The PDK used here is ASAP7 with modified .lib files: the timing, capacitance and power values were changed, while the .lef, .gds and wire RC files are unchanged. All results below are for the modified .lib, and differ from what the original PDK gives.

--- src/rtl/call_return_ctrl_pkg.sv ---
// Shared definitions for the program-flow controller: FSM encoding and default widths.
package call_return_ctrl_pkg;

    localparam int unsigned PC_W_DEF    = 10;
    localparam int unsigned DEPTH_DEF   = 15;
    localparam int unsigned DEPTH_W     = 5;
    localparam logic [PC_W_DEF-1:0] IRQ_VECTOR_DEF = 10'h3F0;

    typedef enum logic [1:0] {
        ST_RUN   = 2'd0,
        ST_ISR   = 2'd1,
        ST_FAULT = 2'd2
    } state_e;

endpackage

--- src/rtl/call_return_ctrl_depth_tracker.sv ---
// Return-stack occupancy counter; reports whether a push or pop can be honoured.
module call_return_ctrl_depth_tracker
    import call_return_ctrl_pkg::*;
#(
    parameter int unsigned DEPTH = DEPTH_DEF
) (
    input  logic               clk,
    input  logic               reset,
    input  logic               inc_i,
    input  logic               dec_i,
    output logic [DEPTH_W-1:0] depth_o,
    output logic               can_push_c_o,
    output logic               can_pop_c_o
);

    logic [DEPTH_W-1:0] depth_q;
    logic [DEPTH_W-1:0] depth_d;

    assign can_push_c_o = (depth_q < DEPTH_W'(DEPTH));
    assign can_pop_c_o  = (depth_q != '0);

    // Saturating up/down step; requests that would leave 0..DEPTH are dropped.
    always_comb begin
        depth_d = depth_q;
        if (inc_i && !dec_i && can_push_c_o) begin
            depth_d = depth_q + DEPTH_W'(1);
        end else if (dec_i && !inc_i && can_pop_c_o) begin
            depth_d = depth_q - DEPTH_W'(1);
        end
    end

    always_ff @(posedge clk or posedge reset) begin
        if (reset) begin
            depth_q <= '0;
        end else begin
            depth_q <= depth_d;
        end
    end

    assign depth_o = depth_q;

endmodule

--- src/rtl/call_return_ctrl.sv ---
// Program-flow controller: owns the PC, resolves irq/reti/ret/call/jump and drives the return stack.
module call_return_ctrl
    import call_return_ctrl_pkg::*;
#(
    parameter int unsigned     PC_W       = PC_W_DEF,
    parameter int unsigned     DEPTH      = DEPTH_DEF,
    parameter logic [PC_W-1:0] RESET_PC   = '0,
    parameter logic [PC_W-1:0] IRQ_VECTOR = PC_W'(IRQ_VECTOR_DEF)
) (
    input  logic                clk,
    input  logic                reset,
    input  logic                stall,
    input  logic                jump,
    input  logic                call,
    input  logic                ret,
    input  logic                reti,
    input  logic                irq,
    input  logic [PC_W-1:0]     target,
    input  logic [PC_W-1:0]     stack_top,
    output logic [PC_W-1:0]     pc,
    output logic                push,
    output logic                pop,
    output logic [PC_W-1:0]     push_data,
    output logic                in_isr,
    output logic                fault,
    output logic [DEPTH_W-1:0]  depth
);

    state_e          state_q;
    state_e          state_d;
    logic [PC_W-1:0] pc_q;
    logic [PC_W-1:0] pc_d;
    logic            in_isr_q;
    logic            fault_q;

    logic            push_c;
    logic            pop_c;
    logic [PC_W-1:0] push_data_c;
    logic            can_push_c;
    logic            can_pop_c;

    call_return_ctrl_depth_tracker #(
        .DEPTH (DEPTH)
    ) u_depth (
        .clk          (clk),
        .reset        (reset),
        .inc_i        (push_c),
        .dec_i        (pop_c),
        .depth_o      (depth),
        .can_push_c_o (can_push_c),
        .can_pop_c_o  (can_pop_c)
    );

    // Event decode in priority order; a blocked push/pop freezes the PC and traps.
    always_comb begin
        push_c      = 1'b0;
        pop_c       = 1'b0;
        push_data_c = '0;
        pc_d        = pc_q;
        state_d     = state_q;

        if (!reset && !stall) begin
            case (state_q)
                ST_RUN, ST_ISR: begin
                    if (irq && (state_q == ST_RUN)) begin
                        if (can_push_c) begin
                            push_c      = 1'b1;
                            push_data_c = pc_q - PC_W'(1);
                            pc_d        = IRQ_VECTOR;
                            state_d     = ST_ISR;
                        end else begin
                            state_d = ST_FAULT;
                        end
                    end else if (reti) begin
                        if ((state_q == ST_ISR) && can_pop_c) begin
                            pop_c   = 1'b1;
                            pc_d    = stack_top;
                            state_d = ST_RUN;
                        end else begin
                            state_d = ST_FAULT;
                        end
                    end else if (ret) begin
                        if (can_pop_c) begin
                            pop_c = 1'b1;
                            pc_d  = stack_top;
                        end else begin
                            state_d = ST_FAULT;
                        end
                    end else if (call) begin
                        if (can_push_c) begin
                            push_c      = 1'b1;
                            push_data_c = pc_q;
                            pc_d        = target;
                        end else begin
                            state_d = ST_FAULT;
                        end
                    end else if (jump) begin
                        pc_d = target;
                    end else begin
                        pc_d = pc_q + PC_W'(1);
                    end
                end
                default: begin
                    pc_d    = pc_q;
                    state_d = ST_FAULT;
                end
            endcase
        end
    end

    // FSM with registered status outputs derived from the next state.
    always_ff @(posedge clk or posedge reset) begin
        if (reset) begin
            state_q  <= ST_RUN;
            pc_q     <= RESET_PC;
            in_isr_q <= 1'b0;
            fault_q  <= 1'b0;
        end else begin
            state_q  <= state_d;
            pc_q     <= pc_d;
            in_isr_q <= (state_d == ST_ISR);
            fault_q  <= (state_d == ST_FAULT);
        end
    end

    assign pc        = pc_q;
    assign push      = push_c;
    assign pop       = pop_c;
    assign push_data = push_data_c;
    assign in_isr    = in_isr_q;
    assign fault     = fault_q;

endmodule

--- config.mk ---
export PLATFORM = asap7
export DESIGN_NAME = call_return_ctrl
export DESIGN_NICKNAME = d
export VERILOG_FILES = /design/src/rtl/call_return_ctrl_pkg.sv /design/src/rtl/call_return_ctrl_depth_tracker.sv /design/src/rtl/call_return_ctrl.sv
export SDC_FILE = /design/constraint.sdc
export NUM_CORES = 1
export LEC_CHECK = 0
export BUFFER_PORTS_ARGS = -buffer_cell BUFx2_ASAP7_75t_R
export CAP_MARGIN = 10
export CORE_MARGIN = 1.5
export CORE_UTILIZATION = 50
export CORNER = TC
export DETAILED_ROUTE_END_ITERATION = 6
export PLACE_DENSITY = 0.79
export SYNTH_ARGS = -nofsm -noshare
export SYNTH_HDL_FRONTEND = slang
export SYNTH_SLANG_ARGS = --single-unit
export TC_NLDM_LIB_FILES = /design/modified/asap7sc7p5t_AO_RVT_TT_nldm_211120.lib /design/modified/asap7sc7p5t_INVBUF_RVT_TT_nldm_220122.lib /design/modified/asap7sc7p5t_OA_RVT_TT_nldm_211120.lib /design/modified/asap7sc7p5t_SIMPLE_RVT_TT_nldm_211120.lib /design/modified/asap7sc7p5t_SEQ_RVT_TT_nldm_220123.lib
--- constraint.sdc ---
# times in ps, capacitances in fF
create_clock -name clk -period 1821 [get_ports clk]
set_input_delay 91.05 -clock clk [delete_from_list [all_inputs] [get_ports clk]]
set_output_delay 91.05 -clock clk [all_outputs]
set_load 2 [all_outputs]
--- asap7_excerpts/config.mk ---
# Excerpt of asap7/config.mk
# The design's config.mk overrides what is set with ?=.
export DONT_USE_CELLS          = *x1p*_ASAP7* *xp*_ASAP7*
export DONT_USE_CELLS          += SDF* ICG*
export IO_PLACER_H             ?= M4
export IO_PLACER_V             ?= M5
export PLACE_DENSITY ?= 0.60
export MIN_ROUTING_LAYER       ?= M2
export MIN_CLK_ROUTING_LAYER   ?= M4
export MAX_ROUTING_LAYER       ?= M7
--- asap7_excerpts/tech.lef ---
# Excerpt of asap7/lef/asap7_tech_1x_201209.lef
LAYER M2
  TYPE ROUTING ;
  DIRECTION HORIZONTAL ;
  WIDTH 0.018 ;
  PITCH 0.045 0.036 ;
END M2
LAYER M3
  TYPE ROUTING ;
  DIRECTION VERTICAL ;
  PITCH 0.036 ;
  WIDTH 0.018 ;
END M3
LAYER M4
  TYPE ROUTING ;
  DIRECTION HORIZONTAL ;
  PITCH 0.048 ;
  WIDTH 0.024 ;
END M4
LAYER M5
  TYPE ROUTING ;
  DIRECTION VERTICAL ;
  PITCH 0.048 ;
  WIDTH 0.024 ;
END M5
LAYER M6
  TYPE ROUTING ;
  DIRECTION HORIZONTAL ;
  PITCH 0.064 ;
  WIDTH 0.032 ;
END M6
LAYER M7
  TYPE ROUTING ;
  DIRECTION VERTICAL ;
  PITCH 0.064 ;
  WIDTH 0.032 ;
  TYPE ROUTING ;
  DIRECTION VERTICAL ;
END M7
# Excerpt of asap7/lef/asap7sc7p5t_28_R_1x_220121a.lef
SITE asap7sc7p5t
  CLASS CORE ;
  SIZE 0.054 BY 0.270 ;
END asap7sc7p5t
--- asap7_excerpts/setRC.tcl ---
# Excerpt of asap7/setRC.tcl
# Resistance in kohm and capacitance in fF, per um of wire. Final timing uses extracted values instead.
set_layer_rc -layer M2 -resistance 4.62311E-02 -capacitance 1.84542E-01
set_layer_rc -layer M3 -resistance 3.63251E-02 -capacitance 1.53955E-01
set_layer_rc -layer M4 -resistance 2.03083E-02 -capacitance 1.89434E-01
set_layer_rc -layer M5 -resistance 1.93005E-02 -capacitance 1.71593E-01
set_layer_rc -layer M6 -resistance 1.18619E-02 -capacitance 1.76146E-01
set_layer_rc -layer M7 -resistance 1.25311E-02 -capacitance 1.47030E-01
set_wire_rc -signal -resistance 3.23151E-02 -capacitance 1.73323E-01
set_wire_rc -clock -resistance 5.13971E-02 -capacitance 1.44549E-01
--- asap7_excerpts/modified/cells.lib ---
/* Modified .lib (not the original ASAP7 values) */
/* An excerpt, not the whole library; the values are the modified ones that the flow read. It holds,
   for a selection of cell families, the type with the most instances after synthesis of run 1. It
   also covers part of the worst setup path after layout of run 1. Some of that path's arcs have
   their delay table, with only the index points near the path's slews and loads. Of an arc's
   conditions, only those that set its delay on the path are kept. The other tables are samples, cut
   to their first index points. Units and nominal conditions, the same in each file, are given once.
   Other cells, attributes and tables are omitted. */
/* /design/modified/asap7sc7p5t_AO_RVT_TT_nldm_211120.lib (modified) */
library (asap7sc7p5t_AO_RVT_TT_nldm_211120) {
  delay_model : table_lookup;
  capacitive_load_unit (1,ff);
  leakage_power_unit : "1pW";
  time_unit : "1ps";
  voltage_unit : "1V";
  nom_voltage : 0.7;
  lu_table_template (delay_template_7x7_x1) {
    variable_1 : input_net_transition;
    variable_2 : total_output_net_capacitance;
  }
  power_lut_template (power_template_7x7_x1) {
    variable_1 : input_transition_time;
    variable_2 : total_output_net_capacitance;
  }
  cell (AO21x1_ASAP7_75t_R) {
    area : 0.08748;
    leakage_power () {
      value : 217.186;
    }
    pin (Y) {
      direction : output;
      function : "(A1 * A2) + (B)";
      max_capacitance : 46.08;
      timing () {
        related_pin : "B";
        timing_sense : positive_unate;
        timing_type : combinational;
        when : "(!A1 * A2)";
        cell_fall (delay_template_7x7_x1) {
          index_1 ("10, 20, 40");
          index_2 ("0.72, 1.44");
          values ( \
            "30.8818, 35.1539", \
            "34.4644, 38.708", \
            "40.5184, 44.9051" \
          );
        }
      }
      internal_power () {
        related_pin : "B";
        when : "(!A1 * !A2)";
        rise_power (power_template_7x7_x1) {
          index_1 ("5, 10");
          index_2 ("0.72, 1.44, 2.88");
          values ( \
            "0.0990506, 0.103023, 0.106276", \
            "0.0949738, 0.0987223, 0.102094" \
          );
        }
      }
    }
    pin (A1) {
      direction : input;
      capacitance : 0.656109;
    }
    pin (A2) {
      direction : input;
      capacitance : 0.672624;
    }
    pin (B) {
      direction : input;
      capacitance : 0.67347;
    }
  }
}
/* /design/modified/asap7sc7p5t_INVBUF_RVT_TT_nldm_220122.lib (modified) */
library (asap7sc7p5t_INVBUF_RVT_TT_nldm_211120) {
  lu_table_template (delay_template_7x7_x1) {
    variable_1 : input_net_transition;
    variable_2 : total_output_net_capacitance;
  }
  cell (BUFx2_ASAP7_75t_R) {
    area : 0.0729;
    leakage_power () {
      value : 222.374;
    }
    pin (Y) {
      direction : output;
      function : "A";
      max_capacitance : 92.16;
      timing () {
        related_pin : "A";
        timing_sense : positive_unate;
        timing_type : combinational;
        cell_rise (delay_template_7x7_x1) {
          index_1 ("5, 10");
          index_2 ("1.44, 2.88");
          values ( \
            "24.3375, 29.1025", \
            "26.8922, 31.5571" \
          );
        }
      }
    }
    pin (A) {
      direction : input;
      capacitance : 0.512908;
    }
  }
  cell (INVx1_ASAP7_75t_R) {
    area : 0.04374;
    leakage_power () {
      value : 97.2017;
    }
    pin (Y) {
      direction : output;
      function : "!A";
      max_capacitance : 46.08;
      timing () {
        related_pin : "A";
        timing_sense : negative_unate;
        timing_type : combinational;
        cell_fall (delay_template_7x7_x1) {
          index_1 ("80, 160");
          index_2 ("1.44, 2.88");
          values ( \
            "34.6281, 48.467", \
            "45.6088, 64.7736" \
          );
        }
      }
    }
    pin (A) {
      direction : input;
      capacitance : 0.855501;
    }
  }
}
/* /design/modified/asap7sc7p5t_OA_RVT_TT_nldm_211120.lib (modified) */
library (asap7sc7p5t_OA_RVT_TT_nldm_211120) {
  lu_table_template (delay_template_7x7_x1) {
    variable_1 : input_net_transition;
    variable_2 : total_output_net_capacitance;
  }
  power_lut_template (power_template_7x7_x1) {
    variable_1 : input_transition_time;
    variable_2 : total_output_net_capacitance;
  }
  cell (OA21x2_ASAP7_75t_R) {
    area : 0.10206;
    leakage_power () {
      value : 204.495;
    }
    pin (Y) {
      direction : output;
      function : "(A1 * B) + (A2 * B)";
      max_capacitance : 92.16;
      timing () {
        related_pin : "A1";
        timing_sense : positive_unate;
        timing_type : combinational;
        cell_rise (delay_template_7x7_x1) {
          index_1 ("5, 10, 20");
          index_2 ("1.44, 2.88, 5.76");
          values ( \
            "22.7177, 26.6897, 33.5838", \
            "24.3557, 28.3251, 35.2106", \
            "27.921, 31.8301, 38.7277" \
          );
        }
      }
      internal_power () {
        related_pin : "B";
        when : "(!A1 * A2)";
        rise_power (power_template_7x7_x1) {
          index_1 ("5, 10");
          index_2 ("1.44, 2.88");
          values ( \
            "0.133873, 0.140342", \
            "0.131019, 0.137293" \
          );
        }
      }
    }
    pin (A1) {
      direction : input;
      capacitance : 0.599059;
    }
    pin (A2) {
      direction : input;
      capacitance : 0.631682;
    }
    pin (B) {
      direction : input;
      capacitance : 0.618466;
    }
  }
}
/* /design/modified/asap7sc7p5t_SIMPLE_RVT_TT_nldm_211120.lib (modified) */
library (asap7sc7p5t_SIMPLE_RVT_TT_nldm_211120) {
  lu_table_template (delay_template_7x7_x1) {
    variable_1 : input_net_transition;
    variable_2 : total_output_net_capacitance;
  }
  cell (AND2x2_ASAP7_75t_R) {
    area : 0.08748;
    leakage_power () {
      value : 221.683;
    }
    pin (Y) {
      direction : output;
      function : "(A * B)";
      max_capacitance : 92.16;
    }
    pin (A) {
      direction : input;
      capacitance : 0.608991;
    }
    pin (B) {
      direction : input;
      capacitance : 0.663166;
    }
  }
  cell (AND3x1_ASAP7_75t_R) {
    area : 0.08748;
    pin (Y) {
      direction : output;
      function : "(A * B * C)";
      max_capacitance : 46.08;
      timing () {
        related_pin : "B";
        timing_sense : positive_unate;
        timing_type : combinational;
        cell_rise (delay_template_7x7_x1) {
          index_1 ("80, 160, 320");
          index_2 ("5.76, 11.52, 23.04");
          values ( \
            "99.7778, 139.072, 216.379", \
            "114.012, 153.415, 231.387", \
            "134.715, 173.932, 251.727" \
          );
        }
      }
    }
    pin (A) {
      direction : input;
      capacitance : 0.743091;
    }
    pin (B) {
      direction : input;
      capacitance : 0.696799;
    }
    pin (C) {
      direction : input;
      capacitance : 0.695885;
    }
  }
  cell (AND3x2_ASAP7_75t_R) {
    area : 0.10206;
    pin (Y) {
      direction : output;
      function : "(A * B * C)";
      max_capacitance : 92.16;
      timing () {
        related_pin : "C";
        timing_sense : positive_unate;
        timing_type : combinational;
        cell_rise (delay_template_7x7_x1) {
          index_1 ("20, 40, 80");
          index_2 ("11.52, 23.04, 46.08");
          values ( \
            "93.1636, 132.682, 210.486", \
            "98.7227, 138.258, 216.055", \
            "107.922, 147.699, 225.519" \
          );
        }
      }
    }
    pin (A) {
      direction : input;
      capacitance : 0.743977;
    }
    pin (B) {
      direction : input;
      capacitance : 0.694014;
    }
    pin (C) {
      direction : input;
      capacitance : 0.735984;
    }
  }
  cell (FAx1_ASAP7_75t_R) {
    area : 0.20412;
    leakage_power () {
      value : 275.846;
    }
    pin (CON) {
      direction : output;
      function : "(!A * !B) + (!A * !CI) + (!B * !CI)";
      max_capacitance : 46.08;
      timing () {
        related_pin : "A";
        timing_sense : negative_unate;
        timing_type : combinational;
        when : "(B * !CI)";
        cell_rise (delay_template_7x7_x1) {
          index_1 ("40, 80, 160");
          index_2 ("0.72, 1.44, 2.88, 5.76");
          values ( \
            "44.5464, 53.6898, 71.1751, 105.746", \
            "55.957, 67.0573, 86.7195, 121.696", \
            "71.8523, 85.7513, 110.113, 151.503" \
          );
        }
      }
    }
    pin (SN) {
      direction : output;
      function : "(A * B * !CI) + (A * !B * CI) + (!A * B * CI) + (!A * !B * !CI)";
      max_capacitance : 46.08;
    }
    pin (A) {
      direction : input;
      capacitance : 1.71734;
    }
    pin (B) {
      direction : input;
      capacitance : 1.87691;
    }
    pin (CI) {
      direction : input;
      capacitance : 1.40479;
    }
  }
  cell (NAND2x1_ASAP7_75t_R) {
    area : 0.08748;
    leakage_power () {
      value : 183.383;
    }
    pin (Y) {
      direction : output;
      function : "(!A) + (!B)";
      max_capacitance : 46.08;
      timing () {
        related_pin : "A";
        timing_sense : negative_unate;
        timing_type : combinational;
        cell_rise (delay_template_7x7_x1) {
          index_1 ("5, 10, 20");
          index_2 ("0.72, 1.44, 2.88");
          values ( \
            "10.5846, 13.6081, 19.5053", \
            "12.3343, 15.4571, 21.3345", \
            "16.0657, 19.1296, 25.0799" \
          );
        }
      }
    }
    pin (A) {
      direction : input;
      capacitance : 1.29714;
    }
    pin (B) {
      direction : input;
      capacitance : 1.29733;
    }
  }
  cell (NOR2x1_ASAP7_75t_R) {
    area : 0.08748;
    leakage_power () {
      value : 126.377;
    }
    pin (Y) {
      direction : output;
      function : "(!A * !B)";
      max_capacitance : 46.08;
      timing () {
        related_pin : "A";
        timing_sense : negative_unate;
        timing_type : combinational;
        cell_rise (delay_template_7x7_x1) {
          index_1 ("5, 10");
          index_2 ("0.72, 1.44, 2.88");
          values ( \
            "14.6239, 19.0447, 27.7537", \
            "16.9931, 21.4488, 30.2031" \
          );
        }
      }
    }
    pin (A) {
      direction : input;
      capacitance : 1.05143;
    }
    pin (B) {
      direction : input;
      capacitance : 1.06804;
    }
  }
  cell (OR3x1_ASAP7_75t_R) {
    area : 0.08748;
    leakage_power () {
      value : 119.532;
    }
    pin (Y) {
      direction : output;
      function : "(A) + (B) + (C)";
      max_capacitance : 46.08;
      timing () {
        related_pin : "A";
        timing_sense : positive_unate;
        timing_type : combinational;
        cell_rise (delay_template_7x7_x1) {
          index_1 ("5, 10");
          index_2 ("0.72, 1.44, 2.88");
          values ( \
            "21.1545, 26.0204, 35.2673", \
            "23.8188, 28.6755, 37.9371" \
          );
        }
      }
    }
    pin (A) {
      direction : input;
      capacitance : 0.561934;
    }
    pin (B) {
      direction : input;
      capacitance : 0.525409;
    }
    pin (C) {
      direction : input;
      capacitance : 0.525681;
    }
  }
  cell (TIEHIx1_ASAP7_75t_R) {
    area : 0.04374;
    leakage_power () {
      value : 1.48185;
    }
    pin (H) {
      direction : output;
      function : "1";
    }
  }
  cell (XNOR2x2_ASAP7_75t_R) {
    area : 0.16038;
    leakage_power () {
      value : 411.574;
    }
    pin (Y) {
      direction : output;
      function : "(A * B) + (!A * !B)";
      max_capacitance : 92.16;
      timing () {
        related_pin : "B";
        timing_sense : negative_unate;
        timing_type : combinational;
        when : "!A";
        cell_rise (delay_template_7x7_x1) {
          index_1 ("5, 10, 20");
          index_2 ("1.44, 2.88");
          values ( \
            "40.0453, 44.7348", \
            "42.2271, 46.8853", \
            "46.4655, 51.1589" \
          );
        }
      }
    }
    pin (A) {
      direction : input;
      capacitance : 0.933749;
    }
    pin (B) {
      direction : input;
      capacitance : 0.902734;
    }
  }
}
/* /design/modified/asap7sc7p5t_SEQ_RVT_TT_nldm_220123.lib (modified) */
library (asap7sc7p5t_SEQ_RVT_TT_nldm_220123) {
  lu_table_template (delay_template_7x7) {
    variable_1 : input_net_transition;
    variable_2 : total_output_net_capacitance;
  }
  power_lut_template (passive_power_template_7x1) {
    variable_1 : input_transition_time;
  }
  cell (DFFASRHQNx1_ASAP7_75t_R) {
    area : 0.37908;
    leakage_power () {
      value : 473.23;
    }
    pin (QN) {
      direction : output;
      function : "IQN";
      max_capacitance : 46.08;
      timing () {
        related_pin : "CLK";
        timing_sense : non_unate;
        timing_type : rising_edge;
        cell_rise (delay_template_7x7) {
          index_1 ("40, 80, 160");
          index_2 ("5.76, 11.52, 23.04");
          values ( \
            "87.0818, 110.628, 155.252", \
            "94.7472, 118.311, 162.906", \
            "105.162, 128.678, 173.278" \
          );
        }
      }
    }
    pin (CLK) {
      direction : input;
      capacitance : 0.573995;
      internal_power () {
        when : "(!D * !RESETN * !SETN * !QN)";
        rise_power (passive_power_template_7x1) {
          index_1 ("5, 10");
          values ( \
            "0.178899, 0.176952" \
          );
        }
      }
    }
    pin (D) {
      direction : input;
      capacitance : 0.696482;
    }
    pin (RESETN) {
      direction : input;
      capacitance : 0.91734;
    }
    pin (SETN) {
      direction : input;
      capacitance : 1.33852;
    }
    ff (IQN,IQNN) {
      clear : "!SETN";
      clocked_on : "CLK";
      next_state : "!D";
      preset : "!RESETN";
    }
  }
}
The following results are with the modified .lib, not the original.
Cells and area after synthesis of run 1, for the excerpt's cell types

Cells by type:

| cell type        | number | area (um^2) |
|---|---|---|
| INVx1            | 27     | 1.181 |
| OA21x2           | 23     | 2.347 |
| DFFASRHQNx1      | 19     | 7.203 |
| AO21x1           | 18     | 1.575 |
| AND2x2           | 10     | 0.875 |
| NOR2x1           | 10     | 0.875 |
| XNOR2x2          | 8      | 1.283 |
| AND3x1           | 8      | 0.700 |
| BUFx2            | 8      | 0.583 |
| NAND2x1          | 6      | 0.525 |
| OR3x1            | 5      | 0.437 |
| FAx1             | 2      | 0.408 |
| AND3x2           | 1      | 0.102 |
| TIEHIx1          | 1      | 0.044 |
| other types (24) | 59     | 7.800 |
| total            | 205    | 25.938 |

Worst setup path after layout of run 1, arc by arc

Extracted parasitics: loads include the wires, and delays are computed at the effective capacitance, not at the whole load.

Path kind: register -> register
Launch clock arrival: 69.7 ps

Arcs:

| cell type   | timing arc | transitions  | input wire delay (ps) | input slew (ps) | output load (fF) | cell delay (ps) | output arrival (ps) |
|---|---|---|---|---|---|---|---|
| DFFASRHQNx1 | CLK to QN  | rise to rise | 0.0                   | 54.1            | 10.43            | 108.1           | 177.8 |
| AND3x1      | B to Y     | rise to rise | 1.5                   | 104.3           | 7.19             | 113.3           | 292.5 |
| AO21x1      | B to Y     | rise to rise | 0.4                   | 121.6           | 1.55             | 50.1            | 343.0 |
| AND3x2      | C to Y     | rise to rise | 0.1                   | 28.1            | 14.53            | 105.0           | 448.2 |
| INVx1       | A to Y     | rise to fall | 1.2                   | 126.0           | 1.81             | 45.2            | 494.6 |
| FAx1        | A to CON   | fall to rise | 0.1                   | 55.1            | 2.34             | 70.1            | 564.8 |
| FAx1        | CI to CON  | rise to fall | 0.1                   | 97.4            | 1.77             | 67.5            | 632.4 |
| AND4x1      | A to Y     | fall to fall | 0.1                   | 80.0            | 0.71             | 51.4            | 683.9 |
| AO21x1      | B to Y     | fall to fall | 0.1                   | 17.4            | 0.87             | 34.4            | 718.4 |
| XNOR2x2     | B to Y     | fall to rise | 0.1                   | 17.4            | 0.73             | 43.1            | 761.5 |

Data arrival time: 761.6 ps
Required time: 1874.9 ps
Path slack: 1113.3 ps

The following results are with the modified .lib, not the original.
==> results.md, run 1 <==
Clock network:
- The root cell of the clock tree is BUFx2_ASAP7_75t_R.
- The total of hold buffers inserted after clock tree synthesis is 0.
- The buffer levels on the longest clock path is 2.
- The number of cells upsized or downsized after cts is 0.
- The TritonCTS clock tree is built.
- The level count of the clock H-tree is 1.
- The clock transition at the registers of the reported paths is 54 ps.
- The post-CTS setup repair buffer count is 0.
- The clock net in this run drives a total of 19 sinks.
- The clock reaches the later pin of the worst-skew pair after 70 ps.
- In this run, CTS created clock tree buffers numbering 3.

Final layout:
- The number of antenna diodes in the final layout is 0.
- The area occupied by registers is 7.20 sq um.
- Relative to the synthesized area, the layout overhead comes to 18.7%.
- The number of inserted filler cells in the final layout is 301.
- The number of nets in the layout is 297.
- The finished cells cover 30.8 sq um.
- In the final layout, the multi-input gates occupy 15.6 sq um.
- The fraction of final layout cells with drive strength greater than 1 is 44.7%.
- The number of standard cells in the layout, taps in and fillers out is 318.
- For this run, the share of the core covered by cells in the final layout is 61.1%.

Die:
- The number of cell rows is 26.
- The floorplan step defined a core boundary enclosing 50.4 sq um.
- In this run the horizontal extent of the chip is 10.2 microns.
- The I/O pin total is 57.
- The area of the die is 104 sq um.
- For this configuration, the core starts out at a cell density of 51.4%.
- The die is 10.2 microns tall.

Placed design:
- Including well taps, the total number of placed cells is 314.
- At the end of routability-driven placement, the weighted congestion stood at 0.519.
- The wire-length estimate of the detail-placed layout is 471 microns.
- The count of buffers added on input and output ports is 56.
- The placed instances occupy a cell area of 30.5 sq um.

Worst setup path:
- Among all stages on the critical path, the largest delay is contributed by AND3x1_ASAP7_75t_R.
- STA puts the critical path data required time at 1875 ps.
- On the worst path, the slowest cell contributes a delay of 113 ps.
- The startpoint type of the worst setup path is a flip-flop.
- The maximum fanout along the worst path is 16.
- STA puts the critical path data arrival time at 762 ps.
- The critical path goes through AND3x1 -> AO21x1 -> AND3x2 -> INVx1 -> FAx1 -> FAx1 -> AND4x1 -> AO21x1 -> XNOR2x2.
- STA classifies the critical path endpoint as a flip-flop.
- The worst setup path is of the flip-flop to flip-flop kind.

STA:
- The setup-violating endpoint count in the final report is 0.
- The count of endpoints failing hold in the final timing report was 0.
- Headroom to the max-slew limit came out at 52.6%.
- For the pin with the worst max-slew slack, the measured transition is 152 ps.
- The worst clock skew is 5.83 ps.
- Dividing the final minimum period by the clock period gives 38.9%.
- The count of pins over their slew limit came to 0.
- Setup repair after global routing left no endpoint under its margin.
- After layout, the minimum clock period comes to 708 ps.
- In the final timing run, aggregate negative setup slack is 0 ps.
- Static timing analysis puts the maximum clock frequency at 1.41 GHz.

Drt:
- The remaining number of nets flagged by the antenna check after routing is 0.
- Across all layers, the routed design uses 2066 vias.
- The first TritonRoute pass finished after 3 iterations.
- The post-detailed-route DRC marker count is 0.
- The via count normalized by instance count is 6.50.
- For this block, the routed nets add up to 579 microns of wire.
- The number of DRC violations after detailed-routing iteration 0 is 50.
- Dividing the detail-routed wire length by the instance count gives 1.82 microns.

Synth:
- Each instance of the synthesized netlist takes up on average 0.127 sq um.
- The synthesized design spends more area on one cell type than any other, namely DFFASRHQNx1_ASAP7_75t_R.
- The share of the Yosys chip area taken by registers is 27.8%.
- For this run, the number of Yosys warnings is 1.
- The synthesized netlist occupies a cell area of 25.9 sq um.
- Yosys attributes the largest share of cell area to DFFASRHQNx1_ASAP7_75t_R 28%, OA21x2_ASAP7_75t_R 9.1%, AO21x1_ASAP7_75t_R 6.1%, XNOR2x2_ASAP7_75t_R 4.9%, INVx1_ASAP7_75t_R 4.6%.
- Synthesis produced 205 cells.
- The top cell type's share of synthesized area is 27.8%.
- The synthesized design contains 19 register bits.
- The count of cell types in the netlist is 38.

Global route:
- Summed over all layers, the global routing overflow is 0.
- The first-pass GRT wire length is 929 microns.
- The via count of the first global-routing pass is 1916.
- The overall track demand over capacity in global routing is 7.07%.
- Entering global routing, the biggest net connects 17 pins.

Job:
- Max-cap violations in this run came to 0.

Pwr:
- The sum of internal, switching and leakage power is 0.0000182 W.
- The worst ir drop on vdd is 0.233 mV.
- For this design the ratio of total power to cell area is 592 nW/um^2.
- Summed over all cells, the static leakage comes to 40.5 nW.

Outcome:
- The flow ran to the end, and the final reports show no timing, DRC or antenna violations.

Worst hold path:
- The class of the tightest hold or removal check is input pin to async pin.
==> cell usage after synthesis <==
| cell type | n |
|---|---|
| OA31x2_ASAP7_75t_R | 1 |
| OR3x1_ASAP7_75t_R | 5 |
| AOI21x1_ASAP7_75t_R | 2 |
| AO222x2_ASAP7_75t_R | 1 |
| AND3x2_ASAP7_75t_R | 1 |
| OR4x1_ASAP7_75t_R | 3 |
| INVx1_ASAP7_75t_R | 27 |
| AND2x2_ASAP7_75t_R | 10 |
| AND5x2_ASAP7_75t_R | 2 |
| BUFx2_ASAP7_75t_R | 8 |
| BUFx8_ASAP7_75t_R | 1 |
| OR5x1_ASAP7_75t_R | 1 |
| FAx1_ASAP7_75t_R | 2 |
| BUFx3_ASAP7_75t_R | 4 |
| AND4x1_ASAP7_75t_R | 4 |
| XNOR2x1_ASAP7_75t_R | 1 |
| TIEHIx1_ASAP7_75t_R | 1 |
| BUFx6f_ASAP7_75t_R | 3 |
| AND3x1_ASAP7_75t_R | 8 |
| AO221x1_ASAP7_75t_R | 3 |
| AO21x1_ASAP7_75t_R | 18 |
| AOI211x1_ASAP7_75t_R | 2 |
| OAI21x1_ASAP7_75t_R | 10 |
| NOR2x1_ASAP7_75t_R | 10 |
| OAI22x1_ASAP7_75t_R | 3 |
| BUFx4f_ASAP7_75t_R | 1 |
| AND5x1_ASAP7_75t_R | 1 |
| AND2x4_ASAP7_75t_R | 1 |
| AND4x2_ASAP7_75t_R | 1 |
| OA21x2_ASAP7_75t_R | 23 |
| DFFASRHQNx1_ASAP7_75t_R | 19 |
| XNOR2x2_ASAP7_75t_R | 8 |
| OR2x2_ASAP7_75t_R | 4 |
| NAND3x1_ASAP7_75t_R | 1 |
| OA211x2_ASAP7_75t_R | 6 |
| AO22x1_ASAP7_75t_R | 2 |
| NAND2x1_ASAP7_75t_R | 6 |
| BUFx12f_ASAP7_75t_R | 1 |
==> layout make-up <==
cell class,instances,area share (%)
inverter,27,3.84
sequential,19,23.4
timing repair buffer,57,13.5
clock buffer,4,0.994
tap,52,4.92
multi-input combinational,140,50.6
tie,19,2.70
==> layout by cell type (no fill, tap or decap), types with 6 or more instances in the layout <==
cell type	netlist	final
OA21x2_ASAP7_75t_R	23	23
NOR2x1_ASAP7_75t_R	10	10
DFFASRHQNx1_ASAP7_75t_R	19	19
TIEHIx1_ASAP7_75t_R	1	19
AND3x1_ASAP7_75t_R	8	8
AO21x1_ASAP7_75t_R	18	18
OAI21x1_ASAP7_75t_R	10	10
NAND2x1_ASAP7_75t_R	6	6
OA211x2_ASAP7_75t_R	6	6
INVx1_ASAP7_75t_R	27	27
BUFx2_ASAP7_75t_R	8	59
XNOR2x2_ASAP7_75t_R	8	8
AND2x2_ASAP7_75t_R	10	10
==> critical path: cells and delay by family (launching register included) <==
family / cells / cell delay [ps]
fa+ha+maj: 2 / 138
xor+xnor: 1 / 43
simple gates: 3 / 270
flops: 1 / 108
buf+inv: 1 / 45
compound gates: 2 / 85
==> where the power goes <==
group	internal (W)	switching, W	total, W	leakage (nW)
Sequential	0.00000578	0.000000594	0.00000638	5.24
Clock	0.00000179	0.00000445	0.00000624	0.500
Combinational	0.00000235	0.00000323	0.00000561	34.8
==> layer usage <==
layer / vias to the layer above / routed length [microns] / GRT usage [%]
M2: 1097 / 220 / 16.5
M5: 0 / 32 / 2.85
M3: 136 / 259 / 13.0
M1: 803 / - / -
M6: 0 / 0 / 0
M4: 30 / 67 / 2.31
M7: - / 0 / 0
==> kinds of logic after synthesis <==
group                      Yosys count  synth area share [%]
buffers and inverters               45                  12.0
xor gates and xnor gates             9                  5.62
AOI/OAI and AO/OA                   71                  30.5
adders and majority gates            2                  1.57
DFF                                 19                  27.8
other                                1                 0.169
and+or+nand+nor                     58                  22.4
==> flip-flops by register name (all words and copies together) (netlist names) <==
signal and cells:
u_depth.depth_o 5, fault 1, pc 10, in_isr 1
state_q 2
==> through the flow <==
stage,hold WS (ps),setup slack [ps]
3_5_place_dp,68.1,1110
3_3_place_gp,67.5,1119
5_1_grt,61.8,1084
4_1_cts,60.9,1113
6_report,62.1,1113
2_1_floorplan,65.1,1154
==> final timing paths <==
check / startpoint / to / slack [ps] / depth (start not counted)
max: state_q[1] / u_depth.depth_o[3] / 1113 / 9
min: reset / state_q[1] / 62 / 2
max reg2reg: state_q[1] / u_depth.depth_o[3] / 1113 / 9
min reg2reg: pc[9] / pc[9] / 66 / 1
max in group asynchronous: reset / pc[6] / 1647 / 3
min in group clk: pc[9] / pc[9] / 66 / 1
(Power assumes the default switching activity.)
==> run 2, diff against run 1 <==
ABC_AREA = 1   (was unset)
clock period = 690 ps   (was 1821 ps; I/O delays follow)
The following results are with the modified .lib, not the original.
==> results.md, run 2 <==
Final layout:
- The number of standard cells in the layout, taps in and fillers out was 353 (+11%).
- The relative area change from synthesis to final layout is 23.0%.
- The area occupied by registers is 7.20 sq um (unchanged).
- The number of inserted filler cells in the final layout is 316 (+5.0%).
- The number of nets in the layout is 330 (+11%).
- The area of combinational cells with multiple inputs is 17.7 sq um (+14%).
- Leaving out fill and tap cells, the most frequent cell in the layout is BUFx2_ASAP7_75t_R.
- The number of inserted diodes is 0 (unchanged).
- The library cells used most frequently in the layout, excluding fill and tap cells, are 60 x BUFx2_ASAP7_75t_R, 38 x NAND2x1_ASAP7_75t_R, 29 x INVx1_ASAP7_75t_R.
- The number of flip-flops under the largest register name is 10 (unchanged).
- The fraction of final layout cells with drive strength greater than 1 was 36.8% (-7.9 points).

Die:
- The number of cell rows is 27 (+3.8%).
- The effective utilization at floorplan came to 51.1% (-0.35 points).
- The area of the die was 109 sq um (+4.4%).
- The horizontal extent of the die came to 10.4 microns (+2.2%).
- The height of the chip is 10.4 microns (+2.2%).
- The I/O pin total is 57 (unchanged).
- The area of the core is 53.9 sq um (+7.0%).

STA:
- Setup repair after global routing left no endpoint under its margin.
- The highest attainable clock frequency came to 1.70 GHz (+21%).
- The count of endpoints failing hold in the final timing report is 0 (unchanged).
- The minimum clock period after layout is 587 ps (-120 ps).
- The normalized max-slew margin came to 58.1% (+5.5 points).
- The count of pins over their slew limit is 0 (unchanged).
- The worst clock skew is 7.16 ps (+1.33 ps).
- The final clock period utilization by the worst path is 85.1% (+46 points).
- The slew at the pin closest to its max-slew limit was 134 ps (-17.7 ps).
- The sum of negative setup slack is 0 ps (unchanged).
- The setup-violating endpoint count in the final report is 0 (unchanged).

Clock network:
- The number of cells upsized or downsized after cts came to 0 (unchanged).
- TritonCTS built the clock tree.
- The TritonCTS sink count is 19 (unchanged).
- The buffer levels on the longest clock path is 2 (unchanged).
- The clock latency at the later pin of the worst-skew pair is 75 ps (+5 ps).
- The post-CTS setup repair buffer count is 0 (unchanged).
- The clock transition at the registers of the reported paths is 66 ps (+12 ps).
- The level count of the clock H-tree is 1 (unchanged).
- CTS placed an instance of BUFx2_ASAP7_75t_R at the clock tree root.
- The TritonCTS buffer count is 3 (unchanged).
- The total of hold buffers inserted after clock tree synthesis is 1 (+1).

Outcome:
- The flow ran to the end, and the final reports show no timing, DRC or antenna violations.

Synth:
- The top flip-flop cell by instance count after synthesis is DFFASRHQNx1_ASAP7_75t_R.
- The fraction of synthesis flops using an asynchronous set or reset pin is 100% (unchanged).
- The top cell type's share of synthesized area is 26.1% (-1.6 points).
- The count of cell types in the netlist is 30 (-21%).
- The sequential cell area fraction in the yosys report is 26.1% (-1.6 points).
- The area of the mapped netlist is 27.6 sq um (+6.2%).
- The synthesized netlist cell count is 226 (+10%).
- The most used standard cell by instance count after synthesis is NAND2x1_ASAP7_75t_R.
- Ranked by total cell area, the synthesized netlist is headed by DFFASRHQNx1_ASAP7_75t_R 26%, NAND2x1_ASAP7_75t_R 12%, OAI21x1_ASAP7_75t_R 12%, OA21x2_ASAP7_75t_R 7.0%, NOR2x1_ASAP7_75t_R 5.7%.
- The largest total area in the synthesized netlist belongs to DFFASRHQNx1_ASAP7_75t_R.
- After synthesis, the most frequently instantiated cells are 38 x NAND2x1_ASAP7_75t_R, 29 x INVx1_ASAP7_75t_R, 28 x OAI21x1_ASAP7_75t_R.
- The mean post-synth cell area is 0.122 sq um (-3.6%).
- The synthesized flop and latch total came to 19 (unchanged).
- The total number of yosys warnings is 1 (unchanged).

Worst setup path:
- In this run the worst setup path terminates at u_depth.depth_o[3].
- The register-to-register path setup slack is 103 ps (-1011 ps).
- The worst reg2reg path depth is 10 (+1).
- The data arrival time of the worst path came to 651 ps (-110 ps).
- The startpoint of the most critical register-to-register path is state_q[1].
- The maximum fanout along the worst path was 9 (-7).
- The kind of end point of the critical path is a flip-flop.
- The launch point of the critical path is state_q[1].
- The critical setup path kind is flip-flop to flip-flop.
- The endpoint identified for the worst register-to-register timing path is u_depth.depth_o[3].
- The required time at the worst-slack endpoint is 754 ps (-1121 ps).
- STA classifies the critical path startpoint as a flip-flop.

Pwr:
- The power per cell area came to 3800 nW/um^2 (+540%).
- The worst ir drop on vdd came to 0.898 mV (+290%).
- The switching power total was 0.0000743 W (+800%).
- The leakage dissipation is 42.2 nW (+4.2%).
- The cell internal power dissipation is 0.0000546 W (+450%).
- The share of total power in the clock network is 14.1% (-20 points).
- The switching portion of total power is 57.6% (+12 points).
- The sequential share of power is 30.7% (-4.3 points).
- The combinational cell fraction of total power is 55.2% (+24 points).
- The sum of internal, switching and leakage power is 0.000129 W (+610%).

Global route:
- The routing layer with the top usage in global route is M3.
- The first-pass GRT wire length is 1.00 mm (+8.1%).
- The M2 usage in global routing came to 14.3% (-2.2 points).
- The overall track demand over capacity in global routing is 7.02% (-0.047 points).
- The remaining global-route overflow is 0 (unchanged).
- The via count of the first global-routing pass came to 2165 (+13%).
- The fraction of M3 tracks used by global routing is 14.8% (+1.9 points).
- The largest net degree at the start of global routing came to 20 (+3).
- The global-route M4 utilization was 2.09% (-0.21 points).

Drt:
- The remaining number of nets flagged by the antenna check after routing is 0 (unchanged).
- The per-cell routed wire length is 1.71 microns (-5.9%).
- The total detailed-routing wirelength is 605 microns (+4.5%).
- The via count normalized by instance count is 6.09 (-6.3%).
- The post-detailed-route DRC marker count was 0 (unchanged).
- The number of DRC violations after detailed-routing iteration 0 is 12 (-76%).
- The total iterations of the first detailed-routing run is 3 (unchanged).
- The total via count after detailed routing is 2149 (+4.0%).

Worst hold path:
- The tightest min-delay check is of the input pin to flip-flop type.

Job:
- The total of max-cap violations is 0 (unchanged).

Placed design:
- The placer congestion estimate came to 0.542 (+4.4%).
- The number of input and output port buffers inserted came to 56 (unchanged).
- The number of placed instances with taps included is 348 (+11%).
- The total half-perimeter wirelength after legalization and detailed placement is 499 microns (+5.9%).
run 2: worst min path at each step:
stage / slack, ps / to / from / depth (start not counted)
6_report: 8 / pc[5] / stack_top[5] / 4
5_1_grt: 5 / pc[8] / target[8] / 4
4_1_cts: 7 / pc[5] / stack_top[5] / 4
3_5_place_dp: 84 / u_depth.depth_o[2] / u_depth.depth_o[2] / 1
3_3_place_gp: 82 / u_depth.depth_o[2] / u_depth.depth_o[2] / 1
2_1_floorplan: 56 / pc[4] / stack_top[4] / 2
run 2: cells by family (layout without fill, tap and decap cells):
family | after synthesis | count (layout) | share of synthesized area [%]
compound gates | 73 | 73 | 28.8
other cells | 1 | 19 | 0.159
simple gates | 77 | 77 | 28.1
fa+ha+maj | 2 | 2 | 1.48
flops | 19 | 19 | 26.1
xor+xnor | 10 | 10 | 5.87
buf+inv | 44 | 99 | 9.42
run 2: cell type report:
type                    instances  share of cell area, %
multi-input cells             162                   52.3
well taps                      54                   4.65
clock buffers                   3                  0.645
flip-flops and latches         19                   21.2
tie cells                      19                   2.45
clock inverters                 1                  0.258
inverters                      35                   5.46
repair buffers                 60                   13.0
run 2: stage by stage:
| stage | hold slack, ps | util, % | worst slack (ps) | instance area, sq um |
|---|---|---|---|---|
| 6_report | 7.78 | 62.9 | 103 | 33.9 |
| 5_1_grt | 5.05 | 62.9 | 83.9 | 33.9 |
| 4_1_cts | 6.60 | 62.9 | 103 | 33.9 |
| 3_5_place_dp | 83.6 | 62.2 | 94.8 | 33.5 |
| 3_3_place_gp | 81.6 | 62.2 | 107 | 33.5 |
| 2_1_floorplan | 56.0 | - | 121 | 28.3 |
run 2: critical path: stages (launching register included):
cell,delay (ps)
DFFASRHQNx1_ASAP7_75t_R,98
INVx5_ASAP7_75t_R,23
NOR2x2_ASAP7_75t_R,58
INVx5_ASAP7_75t_R,27
NOR3x2_ASAP7_75t_R,65
INVx8_ASAP7_75t_R,43
FAx1_ASAP7_75t_R,69
FAx1_ASAP7_75t_R,77
NAND2x1_ASAP7_75t_R,37
OAI21x1_ASAP7_75t_R,18
XOR2x2_ASAP7_75t_R,52
run 2: power groups by stage:
| stage | clock network, W | logic (W) | registers (W) |
|---|---|---|---|
| 2_1_floorplan | 0 | 0.0000641 | 0.0000336 |
| 3_3_place_gp | 0 | 0.0000708 | 0.0000400 |
| 3_5_place_dp | 0 | 0.0000712 | 0.0000402 |
| 4_1_cts | 0.0000184 | 0.0000715 | 0.0000395 |
| 5_1_grt | 0.0000195 | 0.0000749 | 0.0000403 |
| 6_report | 0.0000182 | 0.0000712 | 0.0000396 |
run 2: per-layer routing:
| metal | share of wire [%] | wire length, microns | vias to the layer above |
|---|---|---|---|
| M7 | 0 | 0 | - |
| M6 | 0 | 0 | 0 |
| M5 | 5.5 | 33 | 0 |
| M4 | 9.4 | 57 | 36 |
| M3 | 50 | 301 | 121 |
| M2 | 35 | 213 | 1151 |
| M1 | - | - | 841 |
==> run 3, diff against run 2 <==
CORE_UTILIZATION = 40   (was 50)
PLACE_DENSITY = 0.66   (was 0.79)
The following results are with the modified .lib, not the original.
==> results.md, run 3 (synthesis gave the netlist of run 2 again) <==
Outcome:
- The run finished with clean final reports.

Die:
- The effective utilization at floorplan came to 41.2% (-9.9 points).
- The height of the chip came to 11.3 microns (+8.4%).
- The area of the core is 66.9 sq um (+24%).
- The I/O pin total is 57 (unchanged).
- The horizontal extent of the die is 11.3 microns (+8.4%).
- The number of cell rows is 30 (+11%).
- The area of the die is 128 sq um (+18%).

Placed design:
- The total half-perimeter wirelength after legalization and detailed placement is 510 microns (+2.2%).
- The placer congestion estimate is 0.539 (-0.41%).
- The number of input and output port buffers inserted is 56 (unchanged).

STA:
- The normalized max-slew margin is 56.7% (-1.4 points).
- The slew at the pin closest to its max-slew limit was 139 ps (+4.47 ps).
- The sum of negative setup slack is 0 ps (unchanged).
- The setup-violating endpoint count in the final report is 0 (unchanged).
- The count of pins over their slew limit is 0 (unchanged).
- The worst clock skew is 6.81 ps (-0.357 ps).
- The worst hold slack came to 14.1 ps (+6.32 ps).
- The highest attainable clock frequency is 1.68 GHz (-1.1%).
- Setup repair after global routing left no endpoint under its margin.
- The minimum clock period after layout is 593 ps (+6.28 ps).
- The count of endpoints failing hold in the final timing report came to 0 (unchanged).
- The final clock period utilization by the worst path is 86.0% (+0.91 points).

Clock network:
- The buffer levels on the longest clock path came to 2 (unchanged).
- The TritonCTS buffer count is 3 (unchanged).
- The TritonCTS clock tree is built.
- The clock transition at the registers of the reported paths is 57 ps (-10 ps).
- The clock latency at the later pin of the worst-skew pair is 70 ps (-5 ps).
- The level count of the clock H-tree is 1 (unchanged).
- The TritonCTS sink count is 19 (unchanged).
- The number of cells upsized or downsized after cts is 0 (unchanged).
- The root cell of the clock tree is BUFx2_ASAP7_75t_R.

Final layout:
- The most common cell after layout, fill and taps aside is BUFx2_ASAP7_75t_R.
- Relative to the synthesized area, the layout overhead comes to 23.7%.
- The number of flip-flops under the largest register name is 10 (unchanged).
- The fraction of final layout cells with drive strength greater than 1 is 36.8% (unchanged).
- The top cell types in the final layout, fill and taps aside, are 60 x BUFx2_ASAP7_75t_R, 38 x NAND2x1_ASAP7_75t_R, 29 x INVx1_ASAP7_75t_R.
- The number of nets in the layout is 330 (unchanged).
- The number of inserted diodes came to 0 (unchanged).

Worst setup path:
- The register-to-register path setup slack is 97 ps (-6 ps).
- STA classifies the critical path endpoint as a flip-flop.
- The signal on the critical path passes through INVx5 -> NOR2x2 -> INVx5 -> NOR3x2 -> INVx8 -> FAx1 -> FAx1 -> NAND2x1 -> OAI21x1 -> XOR2x2.
- The critical path in this run is classified as flip-flop to flip-flop.
- The maximum fanout along the worst path is 9 (unchanged).
- STA classifies the critical path startpoint as a flip-flop.
- The longest individual stage delay on the worst path is 97 ps (-2 ps).
- The worst reg2reg path depth is 10 (unchanged).
- The required time at the worst-slack endpoint is 743 ps (-11 ps).
- The data arrival time of the worst path is 647 ps (-4 ps).
- The slowest stage of the critical path is the DFFASRHQNx1_ASAP7_75t_R cell.

Drt:
- The total iterations of the first detailed-routing run is 2 (-1).
- The number of DRC violations after detailed-routing iteration 0 is 22 (+10).
- The total detailed-routing wirelength is 619 microns (+2.3%).
- The total via count after detailed routing is 2132 (-0.79%).
- The per-cell routed wire length is 1.72 microns (+0.60%).
- The via count normalized by instance count is 5.94 (-2.4%).
- The post-detailed-route DRC marker count was 0 (unchanged).
- The remaining number of nets flagged by the antenna check after routing is 0 (unchanged).

Pwr:
- The leakage dissipation was 42.2 nW (about the same).
- The power per cell area is 3720 nW/um^2 (-2.2%).
- The worst ir drop on vdd is 0.750 mV (-16%).

Global route:
- The overall track demand over capacity in global routing is 6.09% (-0.93 points).
- The first-pass GRT wire length is 995 microns (-0.90%).
- The remaining global-route overflow was 0 (unchanged).
- The via count of the first global-routing pass is 2080 (-3.9%).
- The largest net degree at the start of global routing is 20 (unchanged).

Worst hold path:
- The depth of the worst hold-timing path is 4 (unchanged).
- The min-delay analysis places its worst path in the category input pin to flip-flop.

Job:
- The total of max-cap violations is 0 (unchanged).
==> run 3: cell types whose count changed in the layout (fill, tap and decap cells not counted), sizes merged <==
| cell | change |
|---|---|
| BUF | +1 |
| INV | -1 |
==> run 3: final cells by class <==
cell class,count,area (sq um)
multi-input combinational,162,17.7
timing repair buffer,60,4.42
tap,60,1.75
tie,19,0.831
clock buffer,4,0.306
inverter,35,1.85
sequential,19,7.20
fill,423,32.8
==> run 3: through the flow <==
step                cell area, sq um  cells  utilization [%]  total power, W  setup WS [ps]
floorplan                       28.3    244                -       0.0000977            121
global placement                33.7    354             50.3        0.000111            106
detailed placement              33.7    354             50.3        0.000111           94.1
CTS                             34.1    359             50.9        0.000128           96.7
global route                    34.1    359             50.9        0.000133           69.5
finish                          34.1    359             50.9        0.000127           96.5
==> run 3: worst max-delay path: cells and delay by family (launching register included) <==
kind                       cells  cell delay [ps]
adders and majority gates      2              147
AOI/OAI and AO/OA              1               19
buffers and inverters          3               93
xor gates and xnor gates       1               53
DFF                            1               97
and+or+nand+nor                3              162
==> run 3: path summary, 6_finish.rpt <==
path,startpoint,endpoint
min in group asynchronous,reset,fault
hold reg to reg,u_depth.depth_o[2],u_depth.depth_o[2]
setup / recovery,state_q[1],u_depth.depth_o[3]
max in group asynchronous,reset,pc[1]
setup reg to reg,state_q[1],u_depth.depth_o[3]
hold / removal,stack_top[0],pc[0]
==> run 3: what timing repair did <==
item                                    CTS  global route
setup buffers                             0             0
endpoints found under the setup margin    0             0
hold buffers                              1             0
hold endpoints to repair                  1             0
==> run 3: metal layers <==
| layer | routed length [microns] | GRT usage [%] | part of all wire [%] |
|---|---|---|---|
| M7 | 0 | 0 | 0 |
| M6 | 0 | 0 | 0 |
| M5 | 32 | 2.19 | 5.2 |
| M4 | 46 | 1.57 | 7.4 |
| M3 | 307 | 12.7 | 50 |
| M2 | 232 | 13.0 | 37 |
==> run 3: power by group <==
part / switching (W) / internal [W]
logic: 0.0000454 / 0.0000255
clock network: 0.0000119 / 0.00000472
registers: 0.0000141 / 0.0000251
total: 0.0000714 / 0.0000553
